Note: the PDK is modified. The flow below ran on IHP SG13G2 with a modified .lib file, in which the cells' delays, pin capacitances and power were randomly rescaled. The results are therefore not those of the original IHP SG13G2. The other PDK files (.lef, .gds, wire RC) are unchanged.

**config.mk**
```make
export PLATFORM = ihp-sg13g2
export DESIGN_NAME = inj_fifo_nic
export DESIGN_NICKNAME = d
export VERILOG_FILES = /design/src/rtl/inj_fifo_nic.sv
export SDC_FILE = /design/constraint.sdc
export NUM_CORES = 1
export LEC_CHECK = 0
export BUFFER_PORTS_ARGS = -buffer_cell sg13g2_buf_2
export CAP_MARGIN = 20
export CORE_UTILIZATION = 50
export CTS_CLUSTER_DIAMETER = 50
export DETAILED_ROUTE_END_ITERATION = 8
export LIB_FILES = /design/modified/sg13g2_stdcell_typ_1p20V_25C.lib
export PLACE_DENSITY = 0.78
export SLEW_MARGIN = 10
export SYNTH_ARGS = -nofsm -noshare
export SYNTH_HDL_FRONTEND = slang
export SYNTH_SLANG_ARGS = --single-unit
export TNS_END_PERCENT = 30
```
**constraint.sdc**
```tcl
create_clock -name clk -period 2.1 [get_ports clk]
set_clock_uncertainty 0.2 [all_clocks]
set_input_delay 0.42 -clock clk [delete_from_list [all_inputs] [get_ports clk]]
set_output_delay 0.42 -clock clk [all_outputs]
set_load 0.01 [all_outputs]
```
**src/rtl/inj_fifo_nic.sv**
```systemverilog
// Injection NIC: drops self-addressed words, queues the rest in a FWFT FIFO; head visible 1 cycle after push, source is never stalled (overflow drops + sticky ovf).
// Router side is valid/ready; optional INJ_STATS_EN adds saturating accept/drop/self counters.
module inj_fifo_nic #(
  parameter int unsigned DATA_W  = 20,
  parameter int unsigned DEPTH   = 8,
  parameter int unsigned ADDR_W  = 3,
  parameter int unsigned SELF_ID = 0
) (
  input  logic              clk,
  input  logic              rst,
  input  logic [DATA_W-1:0] in_data,
  input  logic              in_valid,
  output logic [DATA_W-1:0] out_data,
  output logic [3:0]        out_dest,
  output logic              out_valid,
  input  logic              out_ready,
  output logic              full,
  output logic              empty,
  output logic [ADDR_W:0]   count,
  output logic              ovf
`ifdef INJ_STATS_EN
  ,
  output logic [15:0]       acc_cnt,
  output logic [15:0]       drop_cnt,
  output logic [15:0]       self_cnt
`endif
);

  localparam logic [ADDR_W:0] PTR_ONE = {{ADDR_W{1'b0}}, 1'b1};
  localparam logic [3:0]      SELF    = SELF_ID[3:0];

  logic [DATA_W-1:0] mem [DEPTH];
  logic [ADDR_W:0]   wr_ptr;
  logic [ADDR_W:0]   rd_ptr;
  logic              self_hit;
  logic              push;
  logic              pop;
  logic              drop;

  // Pointers carry one extra wrap bit: equal low bits with differing MSB means full.
  assign empty = (wr_ptr == rd_ptr);
  assign full  = (wr_ptr[ADDR_W] != rd_ptr[ADDR_W]) &&
                 (wr_ptr[ADDR_W-1:0] == rd_ptr[ADDR_W-1:0]);
  assign count = wr_ptr - rd_ptr;

  assign out_valid = !empty;
  assign out_data  = empty ? '0 : mem[rd_ptr[ADDR_W-1:0]];
  assign out_dest  = out_data[3:0];

  assign self_hit = in_valid && (in_data[3:0] == SELF);
  assign pop      = out_valid && out_ready;
  // A full FIFO still accepts when the head leaves on the same edge.
  assign push     = in_valid && !self_hit && (!full || pop);
  assign drop     = in_valid && !self_hit && full && !pop;

  always_ff @(posedge clk or negedge rst) begin
    if (!rst) begin
      wr_ptr <= '0;
      rd_ptr <= '0;
      ovf    <= 1'b0;
    end else begin
      if (push) wr_ptr <= wr_ptr + PTR_ONE;
      if (pop)  rd_ptr <= rd_ptr + PTR_ONE;
      if (drop) ovf    <= 1'b1;
    end
  end

  always_ff @(posedge clk) begin
    if (push) mem[wr_ptr[ADDR_W-1:0]] <= in_data;
  end

`ifdef INJ_STATS_EN
  always_ff @(posedge clk or negedge rst) begin
    if (!rst) begin
      acc_cnt  <= '0;
      drop_cnt <= '0;
      self_cnt <= '0;
    end else begin
      if (push     && acc_cnt  != 16'hFFFF) acc_cnt  <= acc_cnt  + 16'd1;
      if (drop     && drop_cnt != 16'hFFFF) drop_cnt <= drop_cnt + 16'd1;
      if (self_hit && self_cnt != 16'hFFFF) self_cnt <= self_cnt + 16'd1;
    end
  end
`endif

endmodule

```
**ihp-sg13g2_excerpts/config.mk**
```make
# From ihp-sg13g2/config.mk (excerpt)
# The design's config.mk overrides what is set with ?=.
export DONT_USE_CELLS += \
sg13g2_lgcp_1 \
sg13g2_sighold \
sg13g2_slgcp_1 \
sg13g2_dfrbp_2
export CORE_MARGIN ?= 17.5
export PLACE_DENSITY ?= 0.65
export MIN_ROUTING_LAYER    ?= Metal2
export MAX_ROUTING_LAYER    ?= Metal5
```
**ihp-sg13g2_excerpts/tech.lef**
```lef
# From ihp-sg13g2/lef/sg13g2_tech.lef (excerpt)
LAYER Metal2
  TYPE ROUTING ;
  DIRECTION VERTICAL ;
  PITCH 0.48 ;
  WIDTH 0.20 ;
END Metal2
LAYER Metal3
  TYPE ROUTING ;
  DIRECTION HORIZONTAL ;
  PITCH 0.42 ;
  WIDTH 0.20 ;
END Metal3
LAYER Metal4
  TYPE ROUTING ;
  DIRECTION VERTICAL ;
  PITCH 0.48 ;
  WIDTH 0.20 ;
END Metal4
LAYER Metal5
  TYPE ROUTING ;
  DIRECTION HORIZONTAL ;
  PITCH 0.42 ;
  WIDTH 0.20 ;
END Metal5
# From ihp-sg13g2/lef/sg13g2_stdcell.lef (excerpt)
SITE CoreSite
  CLASS CORE ;
  SIZE 0.48 BY 3.78 ;
END CoreSite
```
**ihp-sg13g2_excerpts/setRC.tcl**
```tcl
# From ihp-sg13g2/setRC.tcl (excerpt)
# Resistance in kohm and capacitance in pF, per um of wire. Final timing uses extracted values instead.
set_layer_rc -layer Metal2 -resistance 2.53519E-03 -capacitance 1.69121E-04
set_layer_rc -layer Metal3 -resistance 1.54329E-03 -capacitance 1.82832E-04
set_layer_rc -layer Metal4 -resistance 6.31424E-04 -capacitance 1.66454E-04
set_layer_rc -layer Metal5 -resistance 6.84051E-04 -capacitance 8.57431E-05
set_wire_rc -signal -resistance 2.07259E-03 -capacitance 1.73072E-04
set_wire_rc -clock -resistance 2.48603E-03 -capacitance 1.44812E-04
```
**ihp-sg13g2_excerpts/modified/cells.lib**
```liberty
/* modified .lib: these are not the original PDK's values */
/* An excerpt, not the whole library; the values are the modified ones that the flow read. Cells:
   for some kinds of gate, the type with the most instances after synthesis (run 1). Some cells of
   the worst setup path after synthesis (run 1) are included. Delay tables are given for some arcs
   of that path, cut to the rows and columns near its slews and loads. Of an arc's conditions, only
   those that set its delay on the path are kept. The other tables are samples, cut to their first
   index points. Other cells, attributes and tables are omitted. */
/* /design/modified/sg13g2_stdcell_typ_1p20V_25C.lib (modified) */
library (sg13g2_stdcell_typ_1p20V_25C) {
  delay_model : table_lookup;
  capacitive_load_unit (1,pf);
  leakage_power_unit : "1pW";
  time_unit : "1ns";
  voltage_unit : "1V";
  nom_voltage : 1.2;
  power_lut_template (POWER_7x7ds1) {
    variable_1 : input_transition_time;
    variable_2 : total_output_net_capacitance;
  }
  lu_table_template (TIMING_DELAY_7x7ds1) {
    variable_1 : input_net_transition;
    variable_2 : total_output_net_capacitance;
  }
  power_lut_template (passive_POWER_7x1ds1) {
    variable_1 : input_transition_time;
  }
  cell (sg13g2_a21oi_1) {
    area : 9.072;
    pin (Y) {
      direction : "output";
      function : "!((A1*A2)+B1)";
      timing () {
        related_pin : "A2";
        timing_sense : negative_unate;
        timing_type : combinational;
        cell_rise (TIMING_DELAY_7x7ds1) {
          index_1 ("0.0186, 0.0966");
          index_2 ("0.001, 0.0234");
          values ( \
            "0.0450553, 0.15289", \
            "0.0681621, 0.180102" \
          );
        }
      }
    }
    pin (A1) {
      direction : "input";
      capacitance : 0.00349615;
      rise_capacitance : 0.00346367;
      fall_capacitance : 0.00352863;
    }
    pin (A2) {
      direction : "input";
      capacitance : 0.00353741;
      rise_capacitance : 0.00359115;
      fall_capacitance : 0.00348367;
    }
    pin (B1) {
      direction : "input";
      capacitance : 0.00333882;
      rise_capacitance : 0.00342061;
      fall_capacitance : 0.00325704;
    }
  }
  cell (sg13g2_a221oi_1) {
    area : 14.5152;
    cell_leakage_power : 124.706;
    pin (Y) {
      direction : "output";
      function : "!((A1*A2)+(B1*B2)+C1)";
      internal_power () {
        related_pin : "C1";
        rise_power (POWER_7x7ds1) {
          index_1 ("0.0186, 0.0966");
          index_2 ("0.001, 0.0234, 0.039");
          values ( \
            "0.00269379, 0.00291965, 0.0029204", \
            "0.00259022, 0.0027469, 0.0027719" \
          );
        }
      }
    }
    pin (A1) {
      direction : "input";
      capacitance : 0.0034412;
      rise_capacitance : 0.00341185;
      fall_capacitance : 0.00347055;
    }
    pin (A2) {
      direction : "input";
      capacitance : 0.00348287;
      rise_capacitance : 0.00353888;
      fall_capacitance : 0.00342686;
    }
    pin (B1) {
      direction : "input";
      capacitance : 0.00339245;
      rise_capacitance : 0.0033828;
      fall_capacitance : 0.00340211;
    }
    pin (B2) {
      direction : "input";
      capacitance : 0.00350388;
      rise_capacitance : 0.00357889;
      fall_capacitance : 0.00342889;
    }
    pin (C1) {
      direction : "input";
      capacitance : 0.00331284;
      rise_capacitance : 0.00340271;
      fall_capacitance : 0.00322298;
    }
  }
  cell (sg13g2_and4_1) {
    area : 14.5152;
    cell_leakage_power : 71.3972;
    pin (X) {
      direction : "output";
      function : "(A*B*C*D)";
      timing () {
        related_pin : "A";
        timing_sense : positive_unate;
        timing_type : combinational;
        cell_rise (TIMING_DELAY_7x7ds1) {
          index_1 ("0.0186, 0.0966");
          index_2 ("0.001, 0.0234");
          values ( \
            "0.0989912, 0.171086", \
            "0.125158, 0.197849" \
          );
        }
      }
    }
    pin (A) {
      direction : "input";
      capacitance : 0.00277263;
      rise_capacitance : 0.00275699;
      fall_capacitance : 0.00278827;
    }
    pin (B) {
      direction : "input";
      capacitance : 0.00292007;
      rise_capacitance : 0.0029604;
      fall_capacitance : 0.00287973;
    }
    pin (C) {
      direction : "input";
      capacitance : 0.00291469;
      rise_capacitance : 0.00296591;
      fall_capacitance : 0.00286347;
    }
    pin (D) {
      direction : "input";
      capacitance : 0.00292401;
      rise_capacitance : 0.00298627;
      fall_capacitance : 0.00286173;
    }
  }
  cell (sg13g2_buf_1) {
    area : 7.2576;
    cell_leakage_power : 56.2617;
    pin (X) {
      direction : "output";
      function : "A";
      timing () {
        related_pin : "A";
        timing_sense : positive_unate;
        timing_type : combinational;
        cell_rise (TIMING_DELAY_7x7ds1) {
          index_1 ("0.0186, 0.0966, 0.174");
          index_2 ("0.001, 0.0234, 0.039, 0.0648, 0.108, 0.18");
          values ( \
            "0.0432398, 0.100324, 0.138235, 0.200813, 0.305343, 0.47956", \
            "0.0721876, 0.129828, 0.167801, 0.23028, 0.334971, 0.509103", \
            "0.0902956, 0.148578, 0.186478, 0.249063, 0.353613, 0.528009" \
          );
        }
      }
    }
    pin (A) {
      direction : "input";
      capacitance : 0.00348562;
      rise_capacitance : 0.0035308;
      fall_capacitance : 0.00344044;
    }
  }
  cell (sg13g2_buf_8) {
    area : 23.5872;
    pin (X) {
      direction : "output";
      function : "A";
      timing () {
        related_pin : "A";
        timing_sense : positive_unate;
        timing_type : combinational;
        cell_rise (TIMING_DELAY_7x7ds1) {
          index_1 ("0.0186, 0.0966");
          index_2 ("0.001, 0.1872");
          values ( \
            "0.0486072, 0.111979", \
            "0.0815003, 0.145895" \
          );
        }
      }
    }
    pin (A) {
      direction : "input";
      capacitance : 0.0131913;
      rise_capacitance : 0.0134116;
      fall_capacitance : 0.012971;
    }
  }
  cell (sg13g2_dfrbpq_1) {
    area : 48.9888;
    cell_leakage_power : 209.312;
    pin (Q) {
      direction : "output";
      function : "IQ";
      timing () {
        related_pin : "CLK";
        timing_sense : non_unate;
        timing_type : rising_edge;
        cell_rise (TIMING_DELAY_7x7ds1) {
          index_1 ("0.0186, 0.0966, 0.174");
          index_2 ("0.001, 0.0234, 0.039");
          values ( \
            "0.142244, 0.201616, 0.241034", \
            "0.176434, 0.236329, 0.275852", \
            "0.199792, 0.259578, 0.299091" \
          );
        }
      }
    }
    pin (CLK) {
      direction : "input";
      capacitance : 0.00390525;
      rise_capacitance : 0.00418678;
      fall_capacitance : 0.00357679;
      internal_power () {
        rise_power (passive_POWER_7x1ds1) {
          index_1 ("0.0186, 0.0966, 0.174");
          values ( \
            "0.013698, 0.013219, 0.0132518" \
          );
        }
      }
    }
    pin (D) {
      direction : "input";
      capacitance : 0.00200166;
      rise_capacitance : 0.00198744;
      fall_capacitance : 0.00201591;
    }
    pin (RESET_B) {
      direction : "input";
      capacitance : 0.00717219;
      rise_capacitance : 0.00718619;
      fall_capacitance : 0.00716052;
    }
    ff (IQ,IQN) {
      clear : "RESET_B'";
      clocked_on : "CLK";
      next_state : "D";
    }
  }
  cell (sg13g2_inv_1) {
    area : 5.4432;
    cell_leakage_power : 43.4722;
    pin (Y) {
      direction : "output";
      function : "!(A)";
      timing () {
        related_pin : "A";
        timing_sense : negative_unate;
        timing_type : combinational;
        cell_rise (TIMING_DELAY_7x7ds1) {
          index_1 ("0.0186, 0.0966");
          index_2 ("0.001, 0.0234, 0.039");
          values ( \
            "0.0222099, 0.0916887, 0.138388", \
            "0.0430201, 0.137569, 0.186129" \
          );
        }
      }
    }
    pin (A) {
      direction : "input";
      capacitance : 0.00418648;
      rise_capacitance : 0.00426203;
      fall_capacitance : 0.00411094;
    }
  }
  cell (sg13g2_mux2_1) {
    area : 18.144;
    cell_leakage_power : 187.218;
    pin (X) {
      direction : "output";
      function : "(!S*A0)+(S*A1)";
      internal_power () {
        related_pin : "S";
        rise_power (POWER_7x7ds1) {
          index_1 ("0.0186, 0.0966");
          index_2 ("0.001, 0.0234");
          values ( \
            "0.00835063, 0.00870078", \
            "0.0082666, 0.00859899" \
          );
        }
      }
    }
    pin (A0) {
      direction : "input";
      capacitance : 0.00400399;
      rise_capacitance : 0.00406513;
      fall_capacitance : 0.00394284;
    }
    pin (A1) {
      direction : "input";
      capacitance : 0.00415384;
      rise_capacitance : 0.00421474;
      fall_capacitance : 0.00409294;
    }
    pin (S) {
      direction : "input";
      capacitance : 0.00727245;
      rise_capacitance : 0.00733909;
      fall_capacitance : 0.0072058;
    }
  }
  cell (sg13g2_mux4_1) {
    area : 38.1024;
    pin (X) {
      direction : "output";
      function : "(A0*(!S0*!S1))+(A1*(S0*!S1))+(A2*(!S0*S1))+(A3*(S0*S1))";
      timing () {
        related_pin : "S0";
        timing_sense : positive_unate;
        timing_type : combinational;
        when : "(!A2 * A3 * S1)";
        cell_rise (TIMING_DELAY_7x7ds1) {
          index_1 ("0.3294, 0.6408");
          index_2 ("0.001, 0.0234");
          values ( \
            "0.175501, 0.241232", \
            "0.22367, 0.295299" \
          );
        }
      }
    }
    pin (A0) {
      direction : "input";
      capacitance : 0.00400666;
      rise_capacitance : 0.00406927;
      fall_capacitance : 0.00394404;
    }
    pin (A1) {
      direction : "input";
      capacitance : 0.00397403;
      rise_capacitance : 0.00403279;
      fall_capacitance : 0.00391527;
    }
    pin (A2) {
      direction : "input";
      capacitance : 0.00400471;
      rise_capacitance : 0.00406483;
      fall_capacitance : 0.00394459;
    }
    pin (A3) {
      direction : "input";
      capacitance : 0.00409365;
      rise_capacitance : 0.00415208;
      fall_capacitance : 0.0040352;
    }
    pin (S0) {
      direction : "input";
      capacitance : 0.0118782;
      rise_capacitance : 0.0141562;
      fall_capacitance : 0.00960034;
    }
    pin (S1) {
      direction : "input";
      capacitance : 0.00722599;
      rise_capacitance : 0.00730555;
      fall_capacitance : 0.00714643;
    }
  }
  cell (sg13g2_nand2_1) {
    area : 7.2576;
    cell_leakage_power : 51.9972;
    pin (Y) {
      direction : "output";
      function : "!(A*B)";
    }
    pin (A) {
      direction : "input";
      capacitance : 0.00395372;
      rise_capacitance : 0.00401087;
      fall_capacitance : 0.00389658;
    }
    pin (B) {
      direction : "input";
      capacitance : 0.00408002;
      rise_capacitance : 0.00424156;
      fall_capacitance : 0.00391847;
    }
  }
  cell (sg13g2_nand2b_1) {
    area : 9.072;
    pin (Y) {
      direction : "output";
      function : "!(!A_N*B)";
      timing () {
        related_pin : "B";
        timing_sense : negative_unate;
        timing_type : combinational;
        cell_fall (TIMING_DELAY_7x7ds1) {
          index_1 ("0.0186, 0.0966, 0.174");
          index_2 ("0.001, 0.0234");
          values ( \
            "0.0480764, 0.168283", \
            "0.0776848, 0.213317", \
            "0.0957909, 0.252515" \
          );
        }
      }
    }
    pin (A_N) {
      direction : "input";
      capacitance : 0.00307179;
      rise_capacitance : 0.00311278;
      fall_capacitance : 0.0030308;
    }
    pin (B) {
      direction : "input";
      capacitance : 0.00414476;
      rise_capacitance : 0.00430688;
      fall_capacitance : 0.00398264;
    }
  }
  cell (sg13g2_nor2_1) {
    area : 7.2576;
    cell_leakage_power : 58.8757;
    pin (Y) {
      direction : "output";
      function : "!(A+B)";
      timing () {
        related_pin : "A";
        timing_sense : negative_unate;
        timing_type : combinational;
        cell_rise (TIMING_DELAY_7x7ds1) {
          index_1 ("0.0186, 0.0966, 0.174");
          index_2 ("0.001, 0.0234, 0.039");
          values ( \
            "0.0486596, 0.200584, 0.304727", \
            "0.0761083, 0.236686, 0.34118", \
            "0.0910229, 0.268187, 0.374014" \
          );
        }
      }
    }
    pin (A) {
      direction : "input";
      capacitance : 0.00346638;
      rise_capacitance : 0.00343389;
      fall_capacitance : 0.00349887;
    }
    pin (B) {
      direction : "input";
      capacitance : 0.00332773;
      rise_capacitance : 0.00341176;
      fall_capacitance : 0.00324369;
    }
  }
  cell (sg13g2_o21ai_1) {
    area : 9.072;
    cell_leakage_power : 73.4512;
    pin (Y) {
      direction : "output";
      function : "!((A1+A2)*B1)";
      timing () {
        related_pin : "A1";
        timing_sense : negative_unate;
        timing_type : combinational;
        cell_rise (TIMING_DELAY_7x7ds1) {
          index_1 ("0.0186, 0.0966");
          index_2 ("0.001, 0.0234, 0.039");
          values ( \
            "0.0815466, 0.272825, 0.4038", \
            "0.116325, 0.312359, 0.44368" \
          );
        }
      }
    }
    pin (A1) {
      direction : "input";
      capacitance : 0.00374242;
      rise_capacitance : 0.00384524;
      fall_capacitance : 0.0036396;
    }
    pin (A2) {
      direction : "input";
      capacitance : 0.00370807;
      rise_capacitance : 0.00391557;
      fall_capacitance : 0.00350056;
    }
    pin (B1) {
      direction : "input";
      capacitance : 0.00356269;
      rise_capacitance : 0.00366258;
      fall_capacitance : 0.0034628;
    }
  }
  cell (sg13g2_or2_1) {
    area : 9.072;
    cell_leakage_power : 94.2139;
    pin (X) {
      direction : "output";
      function : "(A+B)";
      timing () {
        related_pin : "A";
        timing_sense : positive_unate;
        timing_type : combinational;
        cell_rise (TIMING_DELAY_7x7ds1) {
          index_1 ("0.0186, 0.0966, 0.174");
          index_2 ("0.001, 0.0234, 0.039");
          values ( \
            "0.0704584, 0.152926, 0.207217", \
            "0.116913, 0.200035, 0.254393", \
            "0.146871, 0.23108, 0.285386" \
          );
        }
      }
    }
    pin (A) {
      direction : "input";
      capacitance : 0.00320937;
      rise_capacitance : 0.00319709;
      fall_capacitance : 0.00322165;
    }
    pin (B) {
      direction : "input";
      capacitance : 0.00298626;
      rise_capacitance : 0.00305365;
      fall_capacitance : 0.00291885;
    }
  }
  cell (sg13g2_tiehi) {
    area : 7.2576;
    cell_leakage_power : 30.1944;
    pin (L_HI) {
      direction : "output";
      function : "1";
    }
  }
  cell (sg13g2_xnor2_1) {
    area : 14.5152;
    cell_leakage_power : 165.552;
    pin (Y) {
      direction : "output";
      function : "!(A^B)";
      timing () {
        related_pin : "A";
        timing_sense : non_unate;
        timing_type : combinational;
        cell_rise (TIMING_DELAY_7x7ds1) {
          index_1 ("0.0186, 0.0966, 0.174");
          index_2 ("0.001, 0.0234, 0.039");
          values ( \
            "0.0511323, 0.17523, 0.259766", \
            "0.0770215, 0.205468, 0.290346", \
            "0.0931044, 0.231585, 0.317196" \
          );
        }
      }
    }
    pin (A) {
      direction : "input";
      capacitance : 0.00618397;
      rise_capacitance : 0.00622048;
      fall_capacitance : 0.00614746;
    }
    pin (B) {
      direction : "input";
      capacitance : 0.00559714;
      rise_capacitance : 0.00562057;
      fall_capacitance : 0.00557371;
    }
  }
}
```
The following results are with the modified .lib, not the original.
* After elaboration in Yosys (flattened, before gate mapping)
Memories as Yosys holds them, arrays and structs flattened.
Cells that the tools add are included.
** Operators by class
- Muxes and demuxes :: 3
- Reductions and logical operators :: 13
- Add/subtract/negate cells :: 3
- Eq/ne operators :: 3
** Operator list (count)
- $mux 20 :: 1
- $add 4x1->4 const B :: 2
- $logic_and 1x1->1 :: 7
- $eq 4x4->1 :: 1
- $logic_not 1->1 :: 4
- $logic_not 4->1 :: 1
- $sub 4x4->4 :: 1
- $eq 3x3->1 :: 1
- $mux 1 :: 2
- $logic_or 1x1->1 :: 1
- $ne 1x1->1 :: 1
** Storage, ports and cells
- Memories :: 1
- Bits in writable memories :: 160
- Logic and storage cells :: 26
- Register bits after elaboration :: 9
** Memory list
- mem :: depth 8, width 20, read ports 1, clocked after Yosys merged registers in 0, wr ports 1, RTL line 32 : logic [DATA_W-1:0] mem [DEPTH];

* Logic depth before layout (Yosys ltp)
Gate-level depths: netlist (run 1).
- Depth in word-level cells :: 7
- Depth in mapped cells :: 9
- Gate-level depth less buffers :: 6

* Worst setup path before layout (run 1)
No wires, ideal clock.
- Path type :: reg-to-output
- From :: register rd_ptr[0]
- To :: output out_dest[2]
- Path slack :: 0.330 ns
- Data required time :: 1.480 ns
- Cell stages (with the launch flop) :: 7
- Path buffers :: 3
- Arrival time :: 1.150 ns
- Cell sequence :: dfrbpq_1 -> buf_8 -> buf_1 -> mux4_1 -> nand2b_1 -> a21oi_1 -> buf_1
** On the way
- Cells in the longest elaborated chain, start to end :: 2
- Elaborated cells between the ends (all ways) :: 3
- Those cells by class :: eq/ne (1); mux (1); memory (1)
** Ends and longest elaborated chain
- from (decl) :: RTL line 34 : logic [ADDR_W:0] rd_ptr;
- from (signal assigned) :: RTL line 63 : if (pop) rd_ptr <= rd_ptr + PTR_ONE;
- $mem_v2 8x20 or $eq 4x4->1 (tied branches)
- $mux 20 (*) :: RTL line 47 : assign out_data = empty ? '0 : mem[rd_ptr[ADDR_W-1:0]];
- to (decl) :: RTL line 14 : output logic [3:0] out_dest,
Every way passes the cells marked *; elsewhere a longest branch is shown, timed or not.

* Worst setup path in the final report (run 1)
- From :: register rd_ptr[0]
- To :: output out_data[1]
** On the way
- Cells in the longest elaborated chain, start to end :: 2
- Elaborated cells between the ends (all ways) :: 3
- Those cells by class :: eq/ne (1); mux (1); memory (1)
** Ends and longest elaborated chain
- $mem_v2 8x20 or $eq 4x4->1 (tied branches)
- $mux 20 (*) :: RTL line 47
- to (decl) :: RTL line 13 : output logic [DATA_W-1:0] out_data,
Marks and branches as above.

* Cells and area after synthesis (run 1), for the excerpt's cell types
** Cells by type
- dfrbpq_1 :: count 169, area of all instances 8279.1 sq um
- nor2_1 :: count 87, area of all instances 631.4 sq um
- inv_1 :: count 87, area of all instances 473.6 sq um
- mux2_1 :: count 80, area of all instances 1451.5 sq um
- a221oi_1 :: count 80, area of all instances 1161.2 sq um
- buf_1 :: count 61, area of all instances 442.7 sq um
- nand2_1 :: count 43, area of all instances 312.1 sq um
- mux4_1 :: count 40, area of all instances 1524.1 sq um
- nand2b_1 :: count 28, area of all instances 254.0 sq um
- a21oi_1 :: count 23, area of all instances 208.7 sq um
- xnor2_1 :: count 10, area of all instances 145.2 sq um
- o21ai_1 :: count 6, area of all instances 54.4 sq um
- or2_1 :: count 2, area of all instances 18.1 sq um
- buf_8 :: count 1, area of all instances 23.6 sq um
- and4_1 :: count 1, area of all instances 14.5 sq um
- tiehi :: count 1, area of all instances 7.3 sq um
- other types (12) :: count 139, area of all instances 1631.1 sq um
- all cells :: count 858, area of all instances 16632.6 sq um

* Slew, load and delay along the worst setup path after synthesis (run 1)
No wires, ideal clock.
** Start of the path
- Path type :: reg-to-output
- Launch clock arrival :: 0.0000 ns
** Arcs
- dfrbpq_1 :: pins CLK -> Q, edges rise -> rise, slew at the input 0.0000 ns, output load 0.0134 pF, arc delay 0.1669 ns
- buf_8 :: pins A -> X, edges rise -> rise, slew at the input 0.0590 ns, output load 0.0708 pF, arc delay 0.0896 ns
- buf_1 :: pins A -> X, edges rise -> rise, slew at the input 0.0431 ns, output load 0.1416 pF, arc delay 0.3958 ns
- mux4_1 :: pins S0 -> X, edges rise -> rise, slew at the input 0.5052 ns, output load 0.0043 pF, arc delay 0.2129 ns
- nand2b_1 :: pins B -> Y, edges rise -> fall, slew at the input 0.0393 ns, output load 0.0035 pF, arc delay 0.0697 ns
- a21oi_1 :: pins A2 -> Y, edges fall -> rise, slew at the input 0.0478 ns, output load 0.0135 pF, arc delay 0.1149 ns
- buf_1 :: pins A -> X, edges rise -> rise, slew at the input 0.1183 ns, output load 0.0100 pF, arc delay 0.1005 ns
** End of the path
- Arrival time :: 1.1503 ns
- Data required time :: 1.4800 ns
- Path slack :: 0.3297 ns

The following results are with the modified .lib, not the original.
==> key figures, run 1 <==
Status
  – Run status: finished, violations left
  – Failing checks: fanout limit

GRT
  – Initial antenna violation count: 0
  – Largest net degree at the start of global routing: 17
  – GRT Total Usage: between 9 and 10%
  – Vias in the first global route: 7,738
  – First-pass GRT wire length: between 50 and 60 mm
  – Grt ovf: 0

Worst hold path
  – Hold crit path type: in -> reg
  – Hold path start: in_data[16]

Synthesis
  – Cell Area, Synth: 16,600 um^2
  – Post-Syn Instances: 858
  – Ys flop type: dfrbpq_1
  – Syn avg cell area: 19.4 um^2
  – Largest cells by area after synthesis: dfrbpq_1 50%, mux4_1 9.2%, mux2_1 8.7%, a221oi_1 7.0%, a21o_1 6.1%
  – Synth top cells by count: 169 x dfrbpq_1, 87 x inv_1, 87 x nor2_1
  – #FFs+latches synth: 169
  – Sequential area share after synthesis: 49.8%
  – Unique masters post-synth: 28
  – Yosys top cell area share: 49.8%
  – Top-count cell post-synth: dfrbpq_1
  – Largest area contributor in the netlist: dfrbpq_1
  – Synth Warn #: 1

Clock network
  – Clock-pin slew on the worst setup and hold paths: 0.03 ns
  – Longest Clk Path Bufs: 3
  – Clock Sinks: 169
  – H-tree Lvls: 5
  – Clock Root Buffer: buf_8
  – Clock network latency to the later pin of the worst-skew pair: roughly 0.39 ns
  – CTS tree: built
  – Total CTS buffers: 49

Critical path
  – R2R cell count: 12
  – Biggest cell delay along the critical path: 0.23 ns
  – Worst EP arrival: 1.47 ns
  – Worst r2r src: rd_ptr[0]$_DFFE_PN0P_
  – WS Path Type: reg -> out
  – Number of cells on the critical path: 8
  – CP required: 1.48 ns
  – Worst path cell trace: xnor2_1 -> inv_1 -> buf_1 -> nor4_2 -> buf_2 -> buf_2 -> a21oi_1 -> buf_2
  – CP top delay family: buffers and inverters
  – Worst-path fanout max: 3
  – CP Launch Type: flop
  – Crit path max-delay cell type: nor4_2
  – Crit path capture type: primary output
  – Crit-path most repeated cell: buf_2
  – Worst path bufs/invs: 5
  – Reg2reg end: mem[4][4]$_DFFE_PP_
  – CP Launch Point: rd_ptr[0]$_DFFE_PN0P_
  – Reg2Reg Setup Slack: 0.14 ns
  – Crit path capture: out_data[1]

Timing
  – Worst-Margin Slew: 0.412 ns
  – Pins Over Slew Limit: 0
  – RSZ-0062 raised after global routing: true
  – Final hold viol count: 0
  – Setup violators final: 0
  – Setup TNS: 0 ns
  – Peak Freq: around 480 MHz
  – Final worst-path cycle share: 99.5%
  – Slew headroom: 83.6%
  – Max-fanout violation count: 1
  – Fin crit period: 2.09 ns

Place
  – Routability cong.: roughly 0.48
  – Cells after DPL: 1,121
  – Final HPWL DP: 25.4 mm
  – # port buffers: between 50 and 60

Power
  – Total power: 0.0176 W
  – Peak VDD IR: 13.9 mV
  – LEAKAGE: roughly 460 nW
  – Pwr dens: roughly 850 nW/um^2

Floorplan
  – Num rows: 47
  – Core area: 32,300 um^2
  – N_taps: 0
  – Die Ht: 217 um
  – Starting Density: 51.5%
  – Die width: 217 um
  – Num ports: 56
  – Die area: 47,300 um^2

Cells and area
  – Nets: 1,226
  – ANT cells: 0
  – P&R area growth vs syn: 25.0%
  – Share of layout cells above drive strength 1: 14.5%
  – Final non-filler cell total: 1,209

Detailed routing
  – Detailed Route Iter0 Violations: 427
  – Vias per inst: 5.99
  – Total Wirelength: 34.3 mm
  – Wire per inst: about 28 um
  – DRT antenna net count: 0
  – Drt first pass iters: 5
  – # DRC: 0
  – DR vias: roughly 7,200

Run
  – Max-Cap Viols: 0
[how the worst min path moves through the flow]
stage          depth (start not counted)               endpoint
6_report                               2   mem[3][16]$_DFFE_PP_
2_1_floorplan                          1  rd_ptr[3]$_DFFE_PN0P_
3_3_place_gp                           1  rd_ptr[3]$_DFFE_PN0P_
4_1_cts                                2    mem[3][4]$_DFFE_PP_
3_5_place_dp                           1  rd_ptr[3]$_DFFE_PN0P_
5_1_grt                                2   mem[3][17]$_DFFE_PP_
[layout by cell type (no fill, tap or decap), types with 9 or more instances in the layout]
cell             n
a221oi_1        80
buf_4           14
nor4_1           9
nand2b_1        27
buf_2           84
xnor2_1         10
dlygate4sd3_1   11
a21oi_2         14
buf_8           40
nor2_1          87
buf_1          111
dfrbpq_1       167
inv_1           95
tiehi          160
mux4_1          40
mux2_1          80
buf_16          16
a21oi_1          9
nand2_1         43
a21o_1          80
[what timing repair did]
item / in CTS / in global routing
hold buffers: 9 / 2
endpoints found under the setup margin: 22 / 55
gates resized for setup: 10 / 29
endpoints found under the hold margin: 28 / 3
pin swaps: 2 / 3
setup buffers: 17 / 5
[sequential cells by signal (all words and copies together) (netlist names)]
register  flops
wr_ptr        4
ovf           1
rd_ptr        4
mem         160
[layout make-up]
type / count / area (um^2)
clock inverter: 9 / 49.0
timing repair buffer: 227 / 2120
sequential: 169 / 8280
multi-input combinational: 507 / 7190
fill: 1540 / 11500
tie: 160 / 1160
clock buffer: 49 / 1500
inverter: 88 / 483
[kinds of logic after synthesis]
logic type / share of synthesized area, %
other: 0.0436
multiplexers: 17.9
buffers and inverters: 7.48
AO/OA/AOI/OAI: 14.7
flip-flops: 49.8
AND/OR/NAND/NOR: 8.76
XOR/XNOR: 1.31
[per-stage QoR]
stage | utilization, % | setup slack [ns] | hold WS [ns] | instance area [um^2]
3_5_place_dp | 58.0 | 0.000686 | 0.0640 | 18800
4_1_cts | 63.8 | -0.000574 | 0.00461 | 20600
6_report | 64.3 | 0.0104 | 0.0258 | 20800
5_1_grt | 64.3 | -0.112 | 0.000182 | 20800
2_1_floorplan | - | 0.330 | 0.0461 | 17800
3_3_place_gp | 58.0 | 0.00654 | 0.0593 | 18800
[per-layer routing]
metal / vias to the layer above / GRT usage (%) / wire length (um)
Metal5: - / 0 / 6
Metal4: 3 / 0.140 / 1220
Metal3: 188 / 15.4 / 15300
Metal2: 3288 / 23.9 / 17800
Metal1: 3762 / - / -
[report_power, final]
group | switching [W] | internal [W]
clock | 0.00142 | 0.00165
sequential | 0.000770 | 0.00806
combinational | 0.00319 | 0.00254
total | 0.00538 | 0.0122
No activity file was read; power rests on OpenSTA's default activity.
==> run 2, diff against run 1 <==
==> constraint.sdc (replaced) <==
create_clock -name clk -period 2.1 [get_ports clk]
set_clock_uncertainty 0.2 [all_clocks]
set_input_delay 0.42 -clock clk [delete_from_list [all_inputs] [get_ports clk]]
set_output_delay 0.42 -clock clk [all_outputs]
set_load 0.1 [all_outputs]
The following results are with the modified .lib, not the original.
==> key figures, run 2 (synthesis results as in run 1) <==
Status
  – Run status: finished, violations left (unchanged)
  – Failing checks: fanout limit (unchanged)

Cells and area
  – Fill cells: 1,471 (was 1,540)
  – Most common cell after layout, fill and taps aside: dfrbpq_1 (unchanged)
  – Post-layout util: 65.7% (was 64.3%)
  – ANT cells: 0 (unchanged)
  – Most frequent cells in the layout: 165 x dfrbpq_1, 160 x tiehi, 96 x buf_1, 94 x inv_1, 87 x nor2_1 (was 167 x dfrbpq_1, 160 x tiehi, 111 x buf_1, 95 x inv_1, 87 x nor2_1)
  – Final non-filler cell total: 1,206 (was 1,209)
  – Max reg flops: 160 (unchanged)
  – P&R area growth vs syn: 27.6% (was 25.0%)
  – Nets: 1,223 (was 1,226)
  – Share of layout cells above drive strength 1: 16.0% (was 14.5%)

Timing
  – Max-fanout violation count: 1 (unchanged)
  – RSZ-0062 raised after global routing: true (unchanged)
  – Peak Freq: 482 MHz (was 479 MHz)
  – Slew headroom: 80.1% (was 83.6%)
  – Pins Over Slew Limit: 0 (unchanged)
  – Setup violators final: 0 (unchanged)
  – Worst-Margin Slew: 0.498 ns (was 0.412 ns)
  – Final worst-path cycle share: 98.8% (was 99.5%)
  – Setup TNS: 0 ns (unchanged)
  – Final hold viol count: 0 (unchanged)
  – Fin crit period: 2.07 ns (was 2.09 ns)

Power
  – Peak VDD IR: 20.9 mV (was 13.9 mV)
  – Total power: 0.0206 W (was 0.0176 W)
  – LEAKAGE: 460 nW (was 463 nW)
  – Pwr dens: 970 nW/um^2 (was 848 nW/um^2)

Worst hold path
  – Hold crit path type: in -> reg (unchanged)

Critical path
  – Worst path cell trace: xnor2_1 -> inv_4 -> nor4_2 -> buf_2 -> buf_1 -> a21oi_1 -> buf_4 (was xnor2_1 -> inv_1 -> buf_1 -> nor4_2 -> buf_2 -> buf_2 -> a21oi_1 -> buf_2)
  – CP required: 1.48 ns (about the same)
  – R2R cell count: 12 (unchanged)
  – Number of cells on the critical path: 7 (was 8)
  – Worst EP arrival: 1.45 ns (was 1.47 ns)
  – Crit path capture: out_data[18] (was out_data[1])
  – CP Launch Point: rd_ptr[0]$_DFFE_PN0P_ (unchanged)
  – WS Path Type: reg -> out (unchanged)
  – Reg2Reg Setup Slack: 0.12 ns (was 0.14 ns)
  – Crit path max-delay cell type: nor4_2 (unchanged)
  – Biggest cell delay along the critical path: 0.21 ns (was 0.23 ns)
  – Worst path bufs/invs: 4 (was 5)
  – Crit path capture type: primary output (unchanged)
  – CP Launch Type: flop (unchanged)
  – Reg2reg end: mem[1][3]$_DFFE_PP_ (was mem[4][4]$_DFFE_PP_)
  – Worst-path fanout max: 4 (was 3)
  – CP top delay family: buffers and inverters (unchanged)
  – Worst r2r src: rd_ptr[0]$_DFFE_PN0P_ (unchanged)

Detailed routing
  – # DRC: 0 (unchanged)
  – Detailed Route Iter0 Violations: 664 (was 427)
  – DRT antenna net count: 0 (unchanged)
  – Drt first pass iters: 5 (unchanged)
  – DR vias: 7,596 (was 7,241)
  – WL Metal4: 1.55 mm (was 1.22 mm)
  – Vias per inst: 6.30 (was 5.99)
  – Metal3 wire length: 15.7 mm (was 15.3 mm)
  – Wire per inst: 29.6 um (was 28.4 um)
  – Total Wirelength: 35.7 mm (was 34.3 mm)
  – Metal2 Wirelength: 18.4 mm (was 17.8 mm)

Place
  – Final HPWL DP: 25.6 mm (was 25.4 mm)
  – Cells after DPL: 1,121 (unchanged)
  – Routability cong.: 0.489 (was 0.483)
  – # port buffers: 55 (unchanged)

Run
  – Max-Cap Viols: 0 (unchanged)

Floorplan
  – Die width: 217 um (unchanged)
  – Starting Density: 51.5% (unchanged)
  – Core area: 32,300 um^2 (unchanged)
  – N_taps: 0 (unchanged)
  – Die Ht: 217 um (unchanged)
  – Num rows: 47 (unchanged)
  – Die area: 47,300 um^2 (unchanged)
  – Num ports: 56 (unchanged)

GRT
  – Largest net degree at the start of global routing: 17 (unchanged)
  – Vias in the first global route: 7,679 (was 7,738)
  – Grt ovf: 0 (unchanged)
  – Initial antenna violation count: 0 (unchanged)
  – First-pass GRT wire length: 54.6 mm (was 53.2 mm)
  – GRT Total Usage: 9.94% (was 9.62%)

Clock network
  – Longest Clk Path Bufs: 3 (unchanged)
  – CTS tree: built (unchanged)
  – Clock Sinks: 169 (unchanged)
  – Clock Root Buffer: buf_8 (unchanged)
  – Total CTS buffers: 49 (unchanged)
  – H-tree Lvls: 5 (unchanged)
  – Clock network latency to the later pin of the worst-skew pair: 0.39 ns (about the same)
  – Clock-pin slew on the worst setup and hold paths: 0.03 ns (about the same)
==> run 2: cell count changes in the layout (fill, tap and decap cells not counted), moves of 2 or more <==
| cell | before | now |
|---|---|---|
| buf_2 | 84 | 65 |
| dlygate4sd3_1 | 11 | 9 |
| dfrbpq_1 | 167 | 165 |
| buf_4 | 14 | 24 |
| dfrbpq_2 | 2 | 4 |
| buf_16 | 16 | 18 |
| a21oi_2 | 14 | 17 |
| a21oi_1 | 9 | 6 |
| inv_4 | 0 | 2 |
| buf_1 | 111 | 96 |
| buf_8 | 40 | 61 |
==> run 2: where the power goes <==
| part | switching (W) | internal (W) |
|---|---|---|
| combinational | 0.00556 | 0.00307 |
| sequential | 0.000792 | 0.00806 |
| clock | 0.00145 | 0.00165 |
==> run 2: how the worst min path moves through the flow <==
stage,start,endpoint,slack (ns),cells after the start
2_1_floorplan,rd_ptr[3]$_DFFE_PN0P_,rd_ptr[3]$_DFFE_PN0P_,0.05,1
3_3_place_gp,rd_ptr[3]$_DFFE_PN0P_,rd_ptr[3]$_DFFE_PN0P_,0.06,1
3_5_place_dp,rd_ptr[3]$_DFFE_PN0P_,rd_ptr[3]$_DFFE_PN0P_,0.06,1
4_1_cts,in_data[8],mem[6][8]$_DFFE_PP_,0.0004,2
5_1_grt,in_data[14],mem[7][14]$_DFFE_PP_,-0.001,2
6_report,in_data[12],mem[7][12]$_DFFE_PP_,0.03,2
==> run 2: final cells by class <==
cell class / count / area (um^2) / share of cell area (%)
multi-input cells: 507 / 7190 / 33.9
repair buffers: 224 / 2530 / 11.9
flip-flops and latches: 169 / 8290 / 39.1
clock buffers: 49 / 1500 / 7.09
tie cells: 160 / 1160 / 5.47
clock inverters: 9 / 49.0 / 0.231
inverters: 88 / 492 / 2.32
==> run 2: metal layers <==
layer   track usage, %  share of wire, %  vias up
Metal2            24.9                52     3575
Metal5               0             0.034        -
Metal4           0.298               4.3        4
Metal3            15.6                44      274
Metal1               -                 -     3743
==> run 2: per-stage QoR <==
step	hold WS (ns)	setup slack, ns	instance area [um^2]
final	0.0274	0.0252	21200
after global routing	-0.00114	-0.0897	21200
after CTS	0.000372	-0.0270	20700
after detailed placement	0.0607	0.0803	18900
after global placement	0.0553	0.111	18900
after floorplan	0.0461	-0.0748	17800
==> run 2: what timing repair did <==
item                       in CTS  in global routing
hold buffers                    1                  8
setup buffers                   9                 11
gates resized for setup        39                 49
setup endpoints to repair      28                152
pin swaps                       4                  7
hold endpoints to repair        1                 26
==> run 3, diff against run 2 <==
--- a/config.mk
+++ b/config.mk
@@ -6,12 +6,12 @@
 export NUM_CORES = 1
 export LEC_CHECK = 0
 export BUFFER_PORTS_ARGS = -buffer_cell sg13g2_buf_2
-export CAP_MARGIN = 20
 export CORE_UTILIZATION = 50
 export CTS_CLUSTER_DIAMETER = 50
 export DETAILED_ROUTE_END_ITERATION = 8
 export LIB_FILES = /design/modified/sg13g2_stdcell_typ_1p20V_25C.lib
 export PLACE_DENSITY = 0.78
+export RECOVER_POWER = 25
 export SLEW_MARGIN = 10
 export SYNTH_ARGS = -nofsm -noshare
 export SYNTH_HDL_FRONTEND = slang
The following results are with the modified .lib, not the original.
==> key figures, run 3 (synthesis results as in run 1) <==
Cells and area
  – Most frequent cells in the layout: 165 x dfrbpq_1, 160 x tiehi, 97 x buf_1, 94 x inv_1, 87 x nor2_1 (was 165 x dfrbpq_1, 160 x tiehi, 96 x buf_1, 94 x inv_1, 87 x nor2_1)
  – Post-layout util: 65.6% (was 65.7%)
  – Nets: 1,223 (unchanged)
  – Design area: 21,200 um^2 (about the same)
  – Most common cell after layout, fill and taps aside: dfrbpq_1 (unchanged)
  – ANT cells: 0 (unchanged)
  – P&R area growth vs syn: 27.6% (about the same)
  – Max reg flops: 160 (unchanged)
  – Final non-filler cell total: 1,206 (unchanged)
  – Share of layout cells above drive strength 1: 15.9% (was 16.0%)

Timing
  – Fin crit period: 2.08 ns (was 2.07 ns)
  – Peak Freq: 482 MHz (about the same)
  – Setup violators final: 0 (unchanged)
  – Slew headroom: 80.1% (unchanged)
  – RSZ-0062 raised after global routing: true (unchanged)
  – Final hold viol count: 0 (unchanged)
  – Final worst-path cycle share: 98.8% (about the same)
  – WHS: 0.0274 ns (about the same)
  – Pins Over Slew Limit: 0 (unchanged)
  – Worst-Margin Slew: 0.498 ns (about the same)
  – Max-fanout violation count: 1 (unchanged)

Power
  – Switching pwr: 0.00780 W (about the same)
  – Sequential share of power: 43.0% (about the same)
  – Peak VDD IR: 20.9 mV (about the same)
  – Logic pwr share: 41.9% (about the same)
  – Pwr dens: 970 nW/um^2 (about the same)
  – LEAKAGE: 460 nW (about the same)
  – Clk pwr share: 15.0% (about the same)
  – Power Internal: 0.0128 W (about the same)
  – Sw Share: 37.9% (about the same)

Detailed routing
  – DRT antenna net count: 0 (unchanged)
  – # DRC: 0 (unchanged)
  – Drt first pass iters: 5 (unchanged)
  – Wire per inst: 29.6 um (about the same)
  – Vias per inst: 6.31 (was 6.30)
  – Detailed Route Iter0 Violations: 664 (unchanged)
  – DR vias: 7,606 (was 7,596)
  – Total Wirelength: 35.7 mm (about the same)

Clock network
  – Clock-pin slew on the worst setup and hold paths: 0.03 ns (about the same)
  – CTS tree: built (unchanged)
  – Total CTS buffers: 49 (unchanged)
  – Longest Clk Path Bufs: 3 (unchanged)
  – H-tree Lvls: 5 (unchanged)
  – Clock Root Buffer: buf_8 (unchanged)
  – Clock network latency to the later pin of the worst-skew pair: 0.39 ns (about the same)
  – Clock Sinks: 169 (unchanged)

Floorplan
  – N_taps: 0 (unchanged)
  – Die Ht: 217 um (unchanged)
  – Die width: 217 um (unchanged)
  – Num rows: 47 (unchanged)
  – Die area: 47,300 um^2 (unchanged)
  – Num ports: 56 (unchanged)
  – Core area: 32,300 um^2 (unchanged)
  – Starting Density: 51.5% (unchanged)

Critical path
  – Crit path capture type: primary output (unchanged)
  – Worst EP arrival: 1.46 ns (was 1.45 ns)
  – CP Launch Type: flop (unchanged)
  – Worst-path fanout max: 4 (unchanged)
  – CP required: 1.48 ns (about the same)
  – WS Path Type: reg -> out (unchanged)

GRT
  – Largest net degree at the start of global routing: 17 (unchanged)
  – GRT Total Usage: 9.94% (unchanged)
  – Initial antenna violation count: 0 (unchanged)
  – First-pass GRT wire length: 54.6 mm (unchanged)
  – Vias in the first global route: 7,679 (unchanged)
  – Grt ovf: 0 (unchanged)

Place
  – Routability cong.: 0.489 (unchanged)
  – Cells after DPL: 1,121 (unchanged)
  – Final HPWL DP: 25.6 mm (unchanged)
  – Placed Area: 18,900 um^2 (unchanged)
  – # port buffers: 55 (unchanged)

Status
  – Run status: finished, violations left (unchanged)
  – Failing checks: fanout limit (unchanged)

Run
  – Max-Cap Viols: 0 (unchanged)

Worst hold path
  – Hold crit path type: in -> reg (unchanged)
-- run 3: through the flow --
step	setup TNS [ns]	power (W)	setup slack [ns]
3_5_place_dp	0	0.0167	0.0803
4_1_cts	-0.107	0.0201	-0.0270
2_1_floorplan	-0.571	0.0148	-0.0748
6_report	0	0.0206	0.0249
5_1_grt	-1.11	0.0213	-0.0897
3_3_place_gp	0	0.0165	0.111
-- run 3: worst paths after layout --
check / startpoint / to / slack (ns) / cells after the start
worst max-delay path: rd_ptr[0]$_DFFE_PN0P_ / out_data[18] / 0.02 / 7
max in group asynchronous: rst / rd_ptr[0]$_DFFE_PN0P_ / 1.07 / 3
worst min register to register: rd_ptr[3]$_DFFE_PN0P_ / rd_ptr[3]$_DFFE_PN0P_ / 0.06 / 1
worst max register to register: rd_ptr[0]$_DFFE_PN0P_ / mem[1][3]$_DFFE_PP_ / 0.12 / 12
min in group asynchronous: rst / ovf$_DFFE_PN0P_ / 0.32 / 2
worst min-delay path: in_data[12] / mem[7][12]$_DFFE_PP_ / 0.03 / 2
-- run 3: power groups by stage --
stage	combinational, W	clock, W	sequential (W)
CTS	0.00815	0.00310	0.00884
floorplan	0.00622	0	0.00858
global route	0.00910	0.00326	0.00897
detailed placement	0.00779	0	0.00887
global placement	0.00765	0	0.00883
finish	0.00863	0.00310	0.00886
-- run 3: cell type report --
class | instances | area, um^2
Fill cell | 1472 | 11100
Sequential cell | 169 | 8290
Multi-Input combinational cell | 507 | 7190
Timing Repair Buffer | 224 | 2530
Clock buffer | 49 | 1500
Tie cell | 160 | 1160
Inverter | 88 | 492
Clock inverter | 9 | 49.0
-- run 3: layer usage --
layer | vias up | wire (um) | GRT usage (%) | share of wire [%]
Metal5 | - | 14 | 0 | 0.039
Metal3 | 280 | 15700 | 15.6 | 44
Metal2 | 3579 | 18400 | 24.9 | 52
Metal1 | 3743 | - | - | -
Metal4 | 4 | 1550 | 0.298 | 4.4
-- run 3: worst max-delay path, cell delays in order, from the launching register on --
cell and delay (ns):
dfrbpq_2 0.19, xnor2_1 0.18, inv_4 0.06, nor4_2 0.21, buf_2 0.16, buf_1 0.09
a21oi_1 0.04, buf_4 0.13
-- run 3: repair_timing --
item / in CTS / in global routing
endpoints found under the hold margin: 1 / 26
pin swaps: 4 / 7
resized for setup: 39 / 49
setup buffers: 9 / 11
hold buffers: 1 / 8
endpoints found under the setup margin: 28 / 152
